### src/rtl/if_fetch_ctrl_pkg.sv
// if_fetch_ctrl_pkg: shared types and constants for the IF-stage fetch sequencer
package if_fetch_ctrl_pkg;
    localparam logic [31:0] INSTR_BYTES = 32'd4;
    typedef struct packed {
        logic [31:0] pc;
        logic [31:0] instr;
    } fetch_entry_t;
    typedef enum logic [1:0] {BOOT, RUN, HOLD} fetch_state_e;
endpackage

### src/rtl/if_fetch_ctrl_if.sv
// if_fetch_ctrl_if: fetch bus between branch/hazard logic, instruction memory and decode
interface if_fetch_ctrl_if;
    logic        redirect_valid;
    logic [31:0] redirect_addr;
    logic        stall;
    logic        imem_req;
    logic [31:0] imem_addr;
    logic [31:0] imem_rdata;
    logic        id_valid;
    logic [31:0] id_pc;
    logic [31:0] id_instr;
    logic        id_ready;
    logic        misalign;
    modport master (
        input  redirect_valid, redirect_addr, stall, imem_rdata, id_ready,
        output imem_req, imem_addr, id_valid, id_pc, id_instr, misalign
    );
    modport slave (
        output redirect_valid, redirect_addr, stall, imem_rdata, id_ready,
        input  imem_req, imem_addr, id_valid, id_pc, id_instr, misalign
    );
endinterface

### src/rtl/if_fetch_ctrl_fifo.sv
// if_fetch_ctrl_fifo: synchronous fetch buffer with a registered head entry
module if_fetch_ctrl_fifo
    import if_fetch_ctrl_pkg::*;
#(
    parameter int DEPTH = 2
) (
    input  logic                   clk,
    input  logic                   rst_n,
    input  logic                   push,
    input  logic                   pop,
    input  logic                   flush,
    input  fetch_entry_t           din,
    output fetch_entry_t           head,
    output logic                   full,
    output logic                   empty,
    output logic [$clog2(DEPTH):0] count
);
    localparam int AW = $clog2(DEPTH);
    fetch_entry_t   mem [DEPTH];
    logic [AW-1:0]  wr_ptr, rd_ptr;
    logic           wr_en, rd_en;
    assign full  = count == (AW + 1)'(DEPTH);
    assign empty = count == '0;
    assign head  = mem[rd_ptr];
    assign wr_en = push && (!full || pop);
    assign rd_en = pop && !empty;
    // storage and pointers; flush empties the buffer without touching stored data
    always_ff @(posedge clk) begin
        if (!rst_n || flush) begin
            wr_ptr <= '0;
            rd_ptr <= '0;
            count  <= '0;
        end else begin
            if (wr_en) begin
                mem[wr_ptr] <= din;
                wr_ptr      <= wr_ptr + 1'b1;
            end
            if (rd_en) rd_ptr <= rd_ptr + 1'b1;
            count <= count + (AW + 1)'(wr_en) - (AW + 1)'(rd_en);
        end
    end
endmodule

### src/rtl/if_fetch_ctrl.sv
// if_fetch_ctrl: PC owner and fetch sequencer feeding decode through a small buffer
module if_fetch_ctrl
    import if_fetch_ctrl_pkg::*;
#(
    parameter logic [31:0] RESET_PC   = 32'h0000_0000,
    parameter int          FIFO_DEPTH = 2
) (
    input logic            clk,
    input logic            rst_n,
    if_fetch_ctrl_if.master bus
);
    localparam int CW = $clog2(FIFO_DEPTH) + 1;
    fetch_state_e  state;
    logic [31:0]   pc;
    logic          inflight;
    logic          misalign_q;
    logic          push, pop, full, empty;
    logic [CW-1:0] count, free_slots;
    fetch_entry_t  head;
    // a redirect flushes the buffer, so it also kills the landing response and any pop
    assign pop        = bus.id_valid && bus.id_ready && !bus.redirect_valid;
    assign push       = inflight && !bus.redirect_valid;
    // a slot freed by this cycle's pop is already usable as credit for a new request
    assign free_slots = CW'(FIFO_DEPTH) - count + CW'(pop);
    assign bus.imem_req  = (state == RUN) && !bus.stall && !bus.redirect_valid &&
                           (free_slots > CW'(inflight));
    assign bus.imem_addr = pc;
    assign bus.id_valid  = !empty;
    assign bus.id_pc     = empty ? '0 : head.pc;
    assign bus.id_instr  = empty ? '0 : head.instr;
    assign bus.misalign  = misalign_q;
    if_fetch_ctrl_fifo #(.DEPTH(FIFO_DEPTH)) u_fifo (
        .clk   (clk),
        .rst_n (rst_n),
        .push  (push),
        .pop   (pop),
        .flush (bus.redirect_valid),
        .din   ('{pc: pc - INSTR_BYTES, instr: bus.imem_rdata}),
        .head  (head),
        .full  (full),
        .empty (empty),
        .count (count)
    );
    // sequencer state, program counter, in-flight tracking and misalign pulse
    always_ff @(posedge clk) begin
        if (!rst_n) begin
            state      <= BOOT;
            pc         <= RESET_PC;
            inflight   <= 1'b0;
            misalign_q <= 1'b0;
        end else begin
            inflight   <= bus.imem_req;
            misalign_q <= bus.redirect_valid && (bus.redirect_addr[1:0] != 2'b00);
            pc         <= bus.redirect_valid ? {bus.redirect_addr[31:2], 2'b00} :
                          bus.imem_req       ? pc + INSTR_BYTES : pc;
            case (state)
                BOOT:    state <= RUN;
                RUN:     if (!bus.redirect_valid && full && !inflight && !pop) state <= HOLD;
                default: if (bus.redirect_valid || !full) state <= RUN;
            endcase
        end
    end
endmodule

### src/flat_wrapper.sv
// flat-port wrapper written by rule: the top's interface ports become plain ports
module if_fetch_ctrl_flat import if_fetch_ctrl_pkg::*;
#(
    parameter logic [31:0] RESET_PC   = 32'h0000_0000,
    parameter int          FIFO_DEPTH = 2
)
  (clk, rst_n, bus_redirect_valid, bus_redirect_addr, bus_stall, bus_imem_rdata, bus_id_ready, bus_imem_req, bus_imem_addr, bus_id_valid, bus_id_pc, bus_id_instr, bus_misalign);
  if_fetch_ctrl_if bus_i ();
  input logic clk;
  input logic rst_n;
  input wire logic [$bits(bus_i.redirect_valid)-1:0] bus_redirect_valid;
  input wire logic [$bits(bus_i.redirect_addr)-1:0] bus_redirect_addr;
  input wire logic [$bits(bus_i.stall)-1:0] bus_stall;
  input wire logic [$bits(bus_i.imem_rdata)-1:0] bus_imem_rdata;
  input wire logic [$bits(bus_i.id_ready)-1:0] bus_id_ready;
  output wire logic [$bits(bus_i.imem_req)-1:0] bus_imem_req;
  output wire logic [$bits(bus_i.imem_addr)-1:0] bus_imem_addr;
  output wire logic [$bits(bus_i.id_valid)-1:0] bus_id_valid;
  output wire logic [$bits(bus_i.id_pc)-1:0] bus_id_pc;
  output wire logic [$bits(bus_i.id_instr)-1:0] bus_id_instr;
  output wire logic [$bits(bus_i.misalign)-1:0] bus_misalign;
  assign bus_i.redirect_valid = bus_redirect_valid;
  assign bus_i.redirect_addr = bus_redirect_addr;
  assign bus_i.stall = bus_stall;
  assign bus_i.imem_rdata = bus_imem_rdata;
  assign bus_i.id_ready = bus_id_ready;
  assign bus_imem_req = bus_i.imem_req;
  assign bus_imem_addr = bus_i.imem_addr;
  assign bus_id_valid = bus_i.id_valid;
  assign bus_id_pc = bus_i.id_pc;
  assign bus_id_instr = bus_i.id_instr;
  assign bus_misalign = bus_i.misalign;
  if_fetch_ctrl #(.RESET_PC(RESET_PC), .FIFO_DEPTH(FIFO_DEPTH)) u_core (.clk(clk), .rst_n(rst_n), .bus(bus_i));
endmodule
### config.mk
export PLATFORM = ihp-sg13g2
export DESIGN_NAME = if_fetch_ctrl_flat
export DESIGN_NICKNAME = d
export VERILOG_FILES = /design/src/rtl/if_fetch_ctrl_pkg.sv /design/src/rtl/if_fetch_ctrl_if.sv /design/src/rtl/if_fetch_ctrl_fifo.sv /design/src/rtl/if_fetch_ctrl.sv /design/src/flat_wrapper.sv
export SDC_FILE = /design/constraint.sdc
export NUM_CORES = 1
export LEC_CHECK = 0
export BUFFER_PORTS_ARGS = -buffer_cell sg13g2_buf_4
export CAP_MARGIN = 20
export CORE_MARGIN = 22
export CORE_UTILIZATION = 40
export CTS_CLUSTER_SIZE = 5
export DETAILED_ROUTE_END_ITERATION = 10
export PLACE_DENSITY = 0.67
export SLEW_MARGIN = 30
export SYNTH_ARGS = -nofsm -noshare
export SYNTH_HDL_FRONTEND = slang
export SYNTH_SLANG_ARGS = --single-unit
### constraint.sdc
create_clock -name clk -period 1.6 [get_ports clk]
set_input_delay 0.16 -clock clk [delete_from_list [all_inputs] [get_ports clk]]
set_output_delay 0.16 -clock clk [all_outputs]
set_load 0.01 [all_outputs]
==> results by group, run 1 <==
Power and ir drop
  • Leak Pwr: 1210 nW
  • Worst VDD drop: 19.1 mV
  • Psw: 0.00189 W
  • Net Sw Frac: 16.7%
  • Combinational share of power: 7.8%
  • Flop pwr share: 54.0%
  • Pwr Total: 0.0113 W
  • Internal: 0.00942 W
  • Clock power share: 38.3%
  • PD cells: 509 nW/µm²

Route
  • Vias: 7486
  • Drt total wl: 33800 µm
  • DR WL/cell: 24.0 µm
  • DRT Pass-1 Iters: 4
  • Post-route ant nets: 0
  • Post-route DRC: 0
  • Routed vias/inst: 5.31
  • Starting DRT DRC Count: 295

Worst setup path
  • CP delay by family, top: buffers and inverters
  • Max incr delay on CP: 0.19 ns
  • Top cell by count, worst path: buf_8
  • Flop-to-flop setup slack: 0.09 ns
  • Critical path class: register to output port
  • CP Launch Type: register
  • CP cell instances: nand2b_1 -> mux2_1 -> a221oi_1 -> buf_2 -> buf_8 -> buf_8 -> buf_16 -> buf_4
  • Worst path required time: 1.44 ns
  • Slowest stage cell, crit path: dfrbpq_2
  • Crit path buffers/inverters: 5
  • Crit end category: output port
  • CP arrival: 1.37 ns
  • Maximum fanout along the worst path: 8

Synth
  • Mean post-synth cell area: 17.1 µm²
  • Synth cell types: 32
  • Synthesized instance count: 916
  • Top-count cell post-synth: dfrbpq_1
  • Sequential-to-total area share from yosys stat: 50.9%
  • Simple-gate share of the synthesized area: 18.7%
  • Synth warn: 1
  • Compound-cell area share of the yosys netlist: 11.0%
  • Most frequent cells after synthesis: dfrbpq_1, nand2_1, a21oi_1
  • Syn Std Cell Area: 15700 µm²
  • Area contributors post-synth: dfrbpq_1, mux2_1, a21oi_1
  • #FFs+latches synth: 163
  • Multiplexer share of the synthesized area: 11.3%
  • Largest family of logic cells by synthesized area: simple AND/OR/NAND/NOR gates
  • Xor and xnor area share after synthesis: 2.41%
  • Top-area cell type share of the netlist area: 50.9%
  • Commonest register cell after synthesis: dfrbpq_1
  • Leading area contributor after synthesis: dfrbpq_1

Global route
  • Initial antenna violation count: 0
  • First-pass GRT wire length: 52400 µm
  • Maximum number of pins on one net before global-route repair: 17
  • Global-route usage over all layers: 7.70%
  • Vias in the first global route: 8010
  • Gr ovfl total: 0

Timing
  • Post-route worst setup slack: 0.0745 ns
  • Fmax: 0.656 GHz
  • Slew Limit Fails: 0
  • Layout Skew: 0.0117 ns
  • Period minus WS final: 1.53 ns
  • Relative slew slack: 88.5%
  • Slew @ Worst Pin: 0.289 ns
  • TNS Setup: 0 ns
  • Final Hold Fails: 0
  • Fin crit share: 95.3%
  • Final setup viols: 0
  • Pins over their fanout limit: 1

Run
  • Max Cap Viol: 0

Die
  • Core footprint: 38900 µm²
  • I/O pin count: 168
  • Die span in x: 242 µm
  • Rows: 52
  • Initial Util: 40.3%
  • Die area: 58500 µm²
  • Die Y-Extent: 242 µm
  • Tapcell count: 0

Clock tree
  • Number of buffers created by CTS: 49
  • CTS Root Cell: buf_8
  • H-Tree Depth: 5
  • Clock Tree Buf Depth: 3
  • CTS Sinks: 163
  • Clock Pin Slew Worst Setup and Hold Paths: 0.03 ns
  • Worst-Skew Late Latency: 0.38 ns
  • CTS tree: built

Placed design
  • Placer congestion estimate: 0.552
  • Port buffer count: 163
  • Setup slack after placement: 0.0244 ns
  • Placed wire-length estimate: 25900 µm

Finish
  • Fin util: 57.1%
  • NumNets Final: 1478
  • Layout filler cell count: 2063
  • ANT cells: 0
  • Area Overhead vs Synth: 41.7%
  • Share of layout cells above drive strength 1: 19.1%

Hold path
  • Hold crit path type: input port to register

Run status
  • Failing checks: fanout limit
  • Status: finished with violations
==> area by class of cell <==
cell class                      instances  area, µm²  area share [%]
Clock inverter                          3       16.3          0.0735
Inverter                               12       67.1           0.302
Clock buffer                           49       1500            6.77
Multi-Input combinational cell        645       6840            30.8
Tie cell                              167       1210            5.46
Timing Repair Buffer                  371       4580            20.6
Sequential cell                       163       7990            36.0
==> registers in the layout, summed over array words and instances, names as in the netlist, named ones only <==
| register | flops |
|---|---|
| u_core.inflight | 1 |
| u_core.u_fifo.wr_ptr | 1 |
| u_core.u_fifo.mem | 124 |
| u_core.u_fifo.rd_ptr | 1 |
| u_core.bus.imem_addr | 30 |
| u_core.bus.misalign | 1 |
| u_core.u_fifo.count | 2 |
| u_core.state | 2 |
==> path summary, 6_finish.rpt <==
kind / startpoint / end / depth (start not counted)
worst max register to register: u_core.bus.imem_addr[2]$_SDFFE_PN0P_ / u_core.u_fifo.mem[0][63]$_DFFE_PP_ / 8
worst min-delay path: rst_n / u_core.inflight$_SDFF_PN0_ / 3
worst min register to register: u_core.u_fifo.mem[0][34]$_DFFE_PP_ / u_core.u_fifo.mem[0][34]$_DFFE_PP_ / 2
worst max-delay path: u_core.inflight$_SDFF_PN0_ / bus_imem_req / 8
==> power groups by stage <==
| stage | clock network (W) | registers [W] | logic (W) |
|---|---|---|---|
| after detailed placement | 0 | 0.00615 | 0.000762 |
| final | 0.00432 | 0.00610 | 0.000879 |
| after CTS | 0.00439 | 0.00610 | 0.000861 |
| after floorplan | 0 | 0.00610 | 0.000514 |
| after global routing | 0.00458 | 0.00613 | 0.000979 |
| after global placement | 0 | 0.00614 | 0.000751 |
==> logic make-up (layout without fill, tap and decap cells) <==
kind of cell | count (synthesis) | after routing
xor+xnor | 26 | 26
compound gates | 183 | 183
buf+inv | 106 | 435
flops | 163 | 163
mux | 98 | 98
other cells | 2 | 167
simple gates | 338 | 338
==> cells in the final DEF, fill, tap and decap left out, types with 18 or more instances in the layout <==
cell	count
buf_8	41
nand2b_1	79
buf_2	28
a22oi_1	18
dfrbpq_1	160
dlygate4sd3_1	50
buf_4	167
xnor2_1	20
mux2_1	98
nand2_1	119
tiehi	163
a21oi_1	107
nor2_1	44
o21ai_1	48
buf_1	117
==> metrics by stage <==
| step | std cells | hold WS [ns] | area, µm² |
|---|---|---|---|
| detailed placement | 1278 | 0.276 | 19500 |
| global route | 1410 | 0.0144 | 22200 |
| finish | 1410 | 0.0146 | 22200 |
| CTS | 1403 | 0.00147 | 22100 |
| floorplan | 1081 | 0.263 | 16900 |
| global placement | 1278 | 0.272 | 19500 |
==> timing repair <==
item,4_1_cts,5_1_grt
gates resized for setup,8,20
endpoints found under the hold margin,81,0
pin swaps,2,6
setup buffers,23,12
hold buffers,50,0
setup endpoints to repair,19,88
==> worst min-delay path, cell delays in order <==
cell	delay [ns]
buf_4	0.09
nand2_1	0.06
inv_1	0.04
==> layer usage <==
metal   part of all wire [%]  track usage (%)  up-vias  wire length (µm)
Metal1                     -                -     4054                 -
Metal2                    50             17.7     3332             16900
Metal3                    48             13.4       98             16200
Metal4                   2.0            0.112        2               669
Metal5                 0.030                0        -                10
Note: power is estimated with default switching activity, not from simulation.
==> run 2: changes to the inputs <==
- ABC_AREA: unset -> 1
- MAX_ROUTING_LAYER: unset -> Metal4
==> results by group, run 2 <==
Clock tree
  • Number of buffers created by CTS: 49 (unchanged)
  • CTS tree: built (unchanged)
  • Clock Tree Buf Depth: 3 (unchanged)
  • H-Tree Depth: 5 (unchanged)
  • Clock Pin Slew Worst Setup and Hold Paths: 0.03 ns (about the same)
  • CTS Sinks: 163 (unchanged)
  • CTS Root Cell: buf_8 (unchanged)
  • Worst-Skew Late Latency: 0.37 ns (was 0.38 ns)

Worst setup path
  • Slowest stage cell, crit path: dfrbpq_2 (unchanged)
  • Reg-to-Reg End: u_core.bus.imem_addr[10]$_SDFFE_PN0P_ (was u_core.u_fifo.mem[0][63]$_DFFE_PP_)
  • Reg2reg start: u_core.bus.imem_addr[2]$_SDFFE_PN0P_ (unchanged)
  • Flop-to-flop setup slack: -0.66 ns (was 0.09 ns)
  • Maximum fanout along the worst path: 3 (was 8)
  • CP arrival: 2.51 ns (was 1.37 ns)
  • Critical path class: register to register (was register to output port)
  • CP Launch Type: register (unchanged)
  • Worst r2r path cells: 25 (was 8)
  • Top cell by count, worst path: buf_1 (was buf_8)
  • Worst path required time: 1.84 ns (was 1.44 ns)
  • Max incr delay on CP: 0.20 ns (was 0.19 ns)
  • Crit end category: register (was output port)

Die
  • Die area: 57500 µm² (was 58500 µm²)
  • Core footprint: 37700 µm² (was 38900 µm²)
  • Die span in x: 240 µm (was 242 µm)
  • I/O pin count: 168 (unchanged)
  • Die Y-Extent: 240 µm (was 242 µm)
  • Tapcell count: 0 (unchanged)
  • Rows: 51 (was 52)
  • Initial Util: 40.7% (was 40.3%)

Run status
  • Failing checks: fanout limit, setup timing (was fanout limit)
  • Status: finished with violations (unchanged)

Power and ir drop
  • Worst VDD drop: 6.82 mV (was 19.1 mV)
  • Leak Pwr: 1110 nW (was 1210 nW)
  • PD cells: 507 nW/µm² (was 509 nW/µm²)
  • Pwr Total: 0.0114 W (was 0.0113 W)

Placed design
  • Setup slack after placement: -0.562 ns (was 0.0244 ns)
  • Port buffer count: 163 (unchanged)
  • Placer congestion estimate: 0.714 (was 0.552)
  • Area of placed instances: 19500 µm² (about the same)
  • Placed wire-length estimate: 26700 µm (was 25900 µm)

Timing
  • Fin crit share: 141% (was 95.3%)
  • Fmax: 0.442 GHz (was 0.656 GHz)
  • Unrepaired setup endpoints after global routing: true
  • Relative slew slack: 87.9% (was 88.5%)
  • Pins over their fanout limit: 1 (unchanged)
  • Final Hold Fails: 0 (unchanged)
  • Slew Limit Fails: 0 (unchanged)
  • Layout Skew: 0.00409 ns (was 0.0117 ns)
  • Period minus WS final: 2.26 ns (was 1.53 ns)
  • Final setup viols: 45 (was 0)
  • Final hold slack: 0.0252 ns (was 0.0146 ns)
  • Post-route worst setup slack: -0.664 ns (was 0.0745 ns)
  • Slew @ Worst Pin: 0.303 ns (was 0.289 ns)

Finish
  • Largest register by flop count: u_core.u_fifo.mem (unchanged)
  • Area Overhead vs Synth: 46.4% (was 41.7%)
  • ANT cells: 0 (unchanged)
  • Commonest non-fill, non-tap cell in the layout: buf_1 (was buf_4)
  • Largest register FFs: 124 (unchanged)
  • Layout filler cell count: 2013 (was 2063)
  • Share of layout cells above drive strength 1: 20.6% (was 19.1%)
  • NumNets Final: 1650 (was 1478)
  • Final instance area: 22400 µm² (was 22200 µm²)
  • Commonest cells after routing, fill and taps aside: buf_1, buf_4, tiehi (was buf_4, tiehi, dfrbpq_1)

Synth
  • Most frequent cells after synthesis: dfrbpq_1, nand2_1, o21ai_1 (was dfrbpq_1, nand2_1, a21oi_1)
  • Area contributors post-synth: dfrbpq_1, o21ai_1, nand2_1 (was dfrbpq_1, mux2_1, a21oi_1)
  • Leading area contributor after synthesis: dfrbpq_1 (unchanged)
  • Commonest register cell after synthesis: dfrbpq_1 (unchanged)
  • Syn Std Cell Area: 15300 µm² (was 15700 µm²)
  • #FFs+latches synth: 163 (unchanged)
  • Synthesized instance count: 996 (was 916)
  • Synth cell types: 30 (was 32)
  • Sequential-to-total area share from yosys stat: 52.1% (was 50.9%)
  • Synth warn: 1 (unchanged)
  • Top-count cell post-synth: dfrbpq_1 (unchanged)
  • Mean post-synth cell area: 15.4 µm² (was 17.1 µm²)
  • Top-area cell type share of the netlist area: 52.1% (was 50.9%)

Route
  • Drt total wl: 35900 µm (was 33800 µm)
  • Vias: 8267 (was 7486)
  • Post-route DRC: 0 (unchanged)
  • DRT Pass-1 Iters: 5 (was 4)
  • Routed vias/inst: 5.23 (was 5.31)
  • Starting DRT DRC Count: 386 (was 295)
  • Post-route ant nets: 0 (unchanged)
  • DR WL/cell: 22.7 µm (was 24.0 µm)

Global route
  • First-pass GRT wire length: 55700 µm (was 52400 µm)
  • Vias in the first global route: 8717 (was 8010)
  • Maximum number of pins on one net before global-route repair: 17 (unchanged)
  • Global-route usage over all layers: 11.4% (was 7.70%)
  • Gr ovfl total: 0 (unchanged)
  • Initial antenna violation count: 0 (unchanged)

Hold path
  • Worst hold stages: 3 (unchanged)
  • Worst Hold Endpoint: u_core.u_fifo.mem[0][27]$_DFFE_PP_ (was u_core.inflight$_SDFF_PN0_)
  • Hold crit path type: input port to register (unchanged)
  • Hold path startpoint: bus_imem_rdata[27] (was rst_n)

Run
  • Max Cap Viol: 0 (unchanged)
==> run 2: cell count changes after synthesis, sizes merged, moves of 12 or more <==
cell and delta:
a21oi -32, nand2b -63, a221oi +21, nand2 +32, o21ai +95, nand3 +13, and2 -12, buf -18
inv +134, mux2 -74, nor2b -14
==> run 2: kinds of logic (layout without fill, tap and decap cells) <==
group	Yosys count	count (layout)	share of synthesized area, %
and+or+nand+nor	289	289	15.2
DFF	163	163	52.1
xor gates and xnor gates	22	22	2.08
other	2	167	0.0947
muxes	24	24	2.84
buffers and inverters	222	643	10.2
AOI/OAI and AO/OA	274	274	17.5
==> run 2: worst max path at each step <==
| stage | start | endpoint | slack [ns] | cells past startpoint |
|---|---|---|---|---|
| 2_1_floorplan | u_core.bus.imem_addr[2]$_SDFFE_PN0P_ | u_core.u_fifo.mem[1][61]$_DFFE_PP_ | -0.97 | 18 |
| 6_report | u_core.bus.imem_addr[2]$_SDFFE_PN0P_ | u_core.bus.imem_addr[10]$_SDFFE_PN0P_ | -0.66 | 25 |
| 3_3_place_gp | u_core.bus.imem_addr[2]$_SDFFE_PN0P_ | u_core.u_fifo.mem[0][61]$_DFFE_PP_ | -0.44 | 16 |
| 5_1_grt | u_core.bus.imem_addr[2]$_SDFFE_PN0P_ | u_core.bus.imem_addr[28]$_SDFFE_PN0P_ | -0.82 | 15 |
| 4_1_cts | u_core.bus.imem_addr[2]$_SDFFE_PN0P_ | u_core.u_fifo.mem[1][61]$_DFFE_PP_ | -0.54 | 16 |
| 3_5_place_dp | u_core.bus.imem_addr[2]$_SDFFE_PN0P_ | u_core.bus.imem_addr[30]$_SDFFE_PN0P_ | -0.56 | 15 |
==> run 2: worst max-delay path: cells and delay by family (launching register included) <==
kind	cells	cell delay, ns
compound gates	2	0.14
flops	1	0.20
simple gates	4	0.50
buf+inv	19	1.29
==> run 2: what timing repair did <==
action	in CTS	in global routing
gates cloned	0	0
resized for setup	26	54
hold buffers	36	0
setup buffers	59	41
hold endpoints to repair	65	0
setup endpoints to repair	64	138
pin swaps	12	21
==> run 2: through the flow <==
| stage | instances | utilization (%) | TNS [ns] |
|---|---|---|---|
| after floorplan | 1161 | - | -22.67 |
| after global placement | 1419 | 51.9 | -11.06 |
| after detailed placement | 1419 | 51.9 | -14.32 |
| after CTS | 1562 | 58.8 | -18.40 |
| after global routing | 1582 | 59.6 | -25.78 |
| final | 1582 | 59.6 | -17.79 |
==> run 2: final cells by class <==
class	instances	area, µm²	share of cell area, %
clock buffers	49	1500	6.70
clock inverters	3	16.3	0.0728
inverters	146	822	3.66
multi-input cells	609	5940	26.5
flip-flops and latches	163	8000	35.6
tie cells	167	1210	5.40
repair buffers	445	4960	22.1
==> run 2: power breakdown <==
group | switching, W | internal (W)
sequential | 0.000152 | 0.00601
combinational | 0.000434 | 0.000440
clock | 0.00137 | 0.00297
total | 0.00196 | 0.00942
==> run 2: layer usage <==
metal   vias to the layer above  wire length, µm  global-route usage [%]
Metal5                        -                0                       -
Metal1                     4417                -                       -
Metal2                     3674            17900                    19.3
Metal4                        0              993                 0.00758
Metal3                      176            17000                    14.0
==> run 3: changes to the inputs <==
- clock period: 1.6 -> 2.2 ns (I/O delays scaled with it)
==> results by group, run 3 (same netlist as run 2, synthesis figures left out) <==
Worst setup path
  • Top cell by count, worst path: nor3_2 (was buf_1)
  • Flop-to-flop setup slack: 0.01 ns (was -0.66 ns)
  • Slowest stage cell, crit path: dfrbpq_2 (unchanged)
  • CP Launch Type: register (unchanged)
  • Crit end category: register (unchanged)
  • Max incr delay on CP: 0.22 ns (was 0.20 ns)
  • Maximum fanout along the worst path: 6 (was 3)
  • CP cell instances: nor2_2 -> nand4_1 -> nor3_2 -> nand4_1 -> nor3_2 -> nand4_1 -> buf_2 -> nor3_2 -> nand3_1 -> nor3_2 -> nand3_1 -> nor3_2 -> nand3_1 -> buf_1 -> nand2_2 -> nand2_2 -> nand2_2
  • Worst setup startpoint: u_core.bus.imem_addr[2]$_SDFFE_PN0P_ (unchanged)
  • Reg2reg start: u_core.bus.imem_addr[2]$_SDFFE_PN0P_ (unchanged)
  • CP arrival: 2.44 ns (was 2.51 ns)
  • Worst path required time: 2.45 ns (was 1.84 ns)
  • Critical path class: register to register (unchanged)

Finish
  • Share of layout cells above drive strength 1: 17.9% (was 20.6%)
  • NumNets Final: 1513 (was 1650)
  • Largest register by flop count: u_core.u_fifo.mem (unchanged)
  • Commonest cells after routing, fill and taps aside: tiehi, buf_4, dfrbpq_1 (was buf_1, buf_4, tiehi)
  • Largest register FFs: 124 (unchanged)
  • Area Overhead vs Synth: 36.0% (was 46.4%)
  • Final instance area: 20900 µm² (was 22400 µm²)
  • ANT cells: 0 (unchanged)
  • Post-Layout Cell Count: 1445 (was 1582)

Global route
  • Global-route usage over all layers: 10.5% (was 11.4%)
  • Maximum number of pins on one net before global-route repair: 17 (unchanged)
  • Gr ovfl total: 0 (unchanged)
  • Initial antenna violation count: 0 (unchanged)
  • First-pass GRT wire length: 51100 µm (was 55700 µm)
  • Vias in the first global route: 7975 (was 8717)

Route
  • Drt total wl: 32900 µm (was 35900 µm)
  • Starting DRT DRC Count: 317 (was 386)
  • Routed vias/inst: 5.23 (about the same)
  • Post-route ant nets: 0 (unchanged)
  • DR WL/cell: 22.8 µm (was 22.7 µm)
  • DRT Pass-1 Iters: 4 (was 5)
  • Vias: 7554 (was 8267)
  • Post-route DRC: 0 (unchanged)

Timing
  • Period minus WS final: 2.19 ns (was 2.26 ns)
  • Fin crit share: 99.6% (was 141%)
  • Slew @ Worst Pin: 0.327 ns (was 0.303 ns)
  • Unrepaired setup endpoints after global routing: true (unchanged)
  • Fmax: 0.457 GHz (was 0.442 GHz)
  • Relative slew slack: 86.9% (was 87.9%)
  • Pins over their fanout limit: 1 (unchanged)
  • Layout Skew: 0.00722 ns (was 0.00409 ns)
  • Post-route worst setup slack: 0.00977 ns (was -0.664 ns)
  • Final setup viols: 0 (was 45)
  • Final hold slack: 0.0217 ns (was 0.0252 ns)
  • Slew Limit Fails: 0 (unchanged)
  • Final Hold Fails: 0 (unchanged)

Die
  • Die span in x: 240 µm (unchanged)
  • Die Y-Extent: 240 µm (unchanged)
  • Rows: 51 (unchanged)
  • Initial Util: 40.7% (unchanged)
  • I/O pin count: 168 (unchanged)
  • Die area: 57500 µm² (unchanged)
  • Tapcell count: 0 (unchanged)
  • Core footprint: 37700 µm² (unchanged)

Clock tree
  • Clock Pin Slew Worst Setup and Hold Paths: 0.03 ns (about the same)
  • CTS tree: built (unchanged)
  • Clock Tree Buf Depth: 3 (unchanged)
  • Worst-Skew Late Latency: 0.37 ns (about the same)
  • CTS Root Cell: buf_8 (unchanged)
  • Number of buffers created by CTS: 49 (unchanged)
  • H-Tree Depth: 5 (unchanged)
  • CTS Sinks: 163 (unchanged)

Hold path
  • Hold path startpoint: rst_n (was bus_imem_rdata[27])
  • Hold crit path type: input port to register (unchanged)

Power and ir drop
  • Worst VDD drop: 5.47 mV (was 6.82 mV)
  • Pwr Total: 0.00818 W (was 0.0114 W)
  • PD cells: 392 nW/µm² (was 507 nW/µm²)
  • Leak Pwr: 1180 nW (was 1110 nW)

Placed design
  • Setup slack after placement: -0.0555 ns (was -0.562 ns)
  • Area of placed instances: 19000 µm² (was 19500 µm²)
  • Port buffer count: 163 (unchanged)
  • DP Cell Count: 1369 (was 1419)
  • Placed wire-length estimate: 26000 µm (was 26700 µm)
  • Placer congestion estimate: 0.718 (was 0.714)

Run
  • Max Cap Viol: 0 (unchanged)

Run status
  • Status: finished with violations (unchanged)
  • Failing checks: fanout limit (was fanout limit, setup timing)
==> run 3: where the power goes <==
group	switching, W	total, W	internal [W]
clock network	0.000981	0.00314	0.00216
registers	0.000119	0.00449	0.00437
logic	0.000285	0.000548	0.000262
==> run 3: what timing repair did <==
item,CTS,global route
resized for setup,4,21
cloned,0,0
pin swaps,0,12
setup buffers,5,21
hold endpoints to repair,0,1
hold buffers,0,1
setup endpoints to repair,13,25
==> run 3: path summary, 6_finish.rpt <==
path | cells after the start | endpoint
hold / removal | 3 | u_core.state[0]$_SDFFE_PN0P_
setup reg to reg | 17 | u_core.u_fifo.mem[0][61]$_DFFE_PP_
setup / recovery | 17 | u_core.u_fifo.mem[0][61]$_DFFE_PP_
hold reg to reg | 2 | u_core.u_fifo.mem[1][25]$_DFFE_PP_
==> run 3: layer usage <==
layer	part of all wire [%]	wire [µm]	track usage [%]
Metal5	0	0	-
Metal2	48	15800	16.5
Metal4	1.3	438	0
Metal3	51	16700	13.9
==> run 3: final cells by class <==
class / count / area [µm²]
timing repair buffer: 308 / 3440
multi-input combinational: 609 / 5880
sequential: 163 / 7990
fill: 2121 / 16800
inverter: 146 / 815
clock buffer: 49 / 1500
tie: 167 / 1210
clock inverter: 3 / 16.3
==> run 3: metrics by stage <==
stage | util (%) | TNS, ns
floorplan | - | -4.32
global placement | 50.5 | 0
detailed placement | 50.5 | -0.147
CTS | 54.7 | 0
global route | 55.4 | -2.57
finish | 55.4 | 0
==> run 3: critical path: cells and delay by family (launching register included) <==
family | cells | cell delay, ns
buf+inv | 2 | 0.21
flops | 1 | 0.22
simple gates | 15 | 1.64
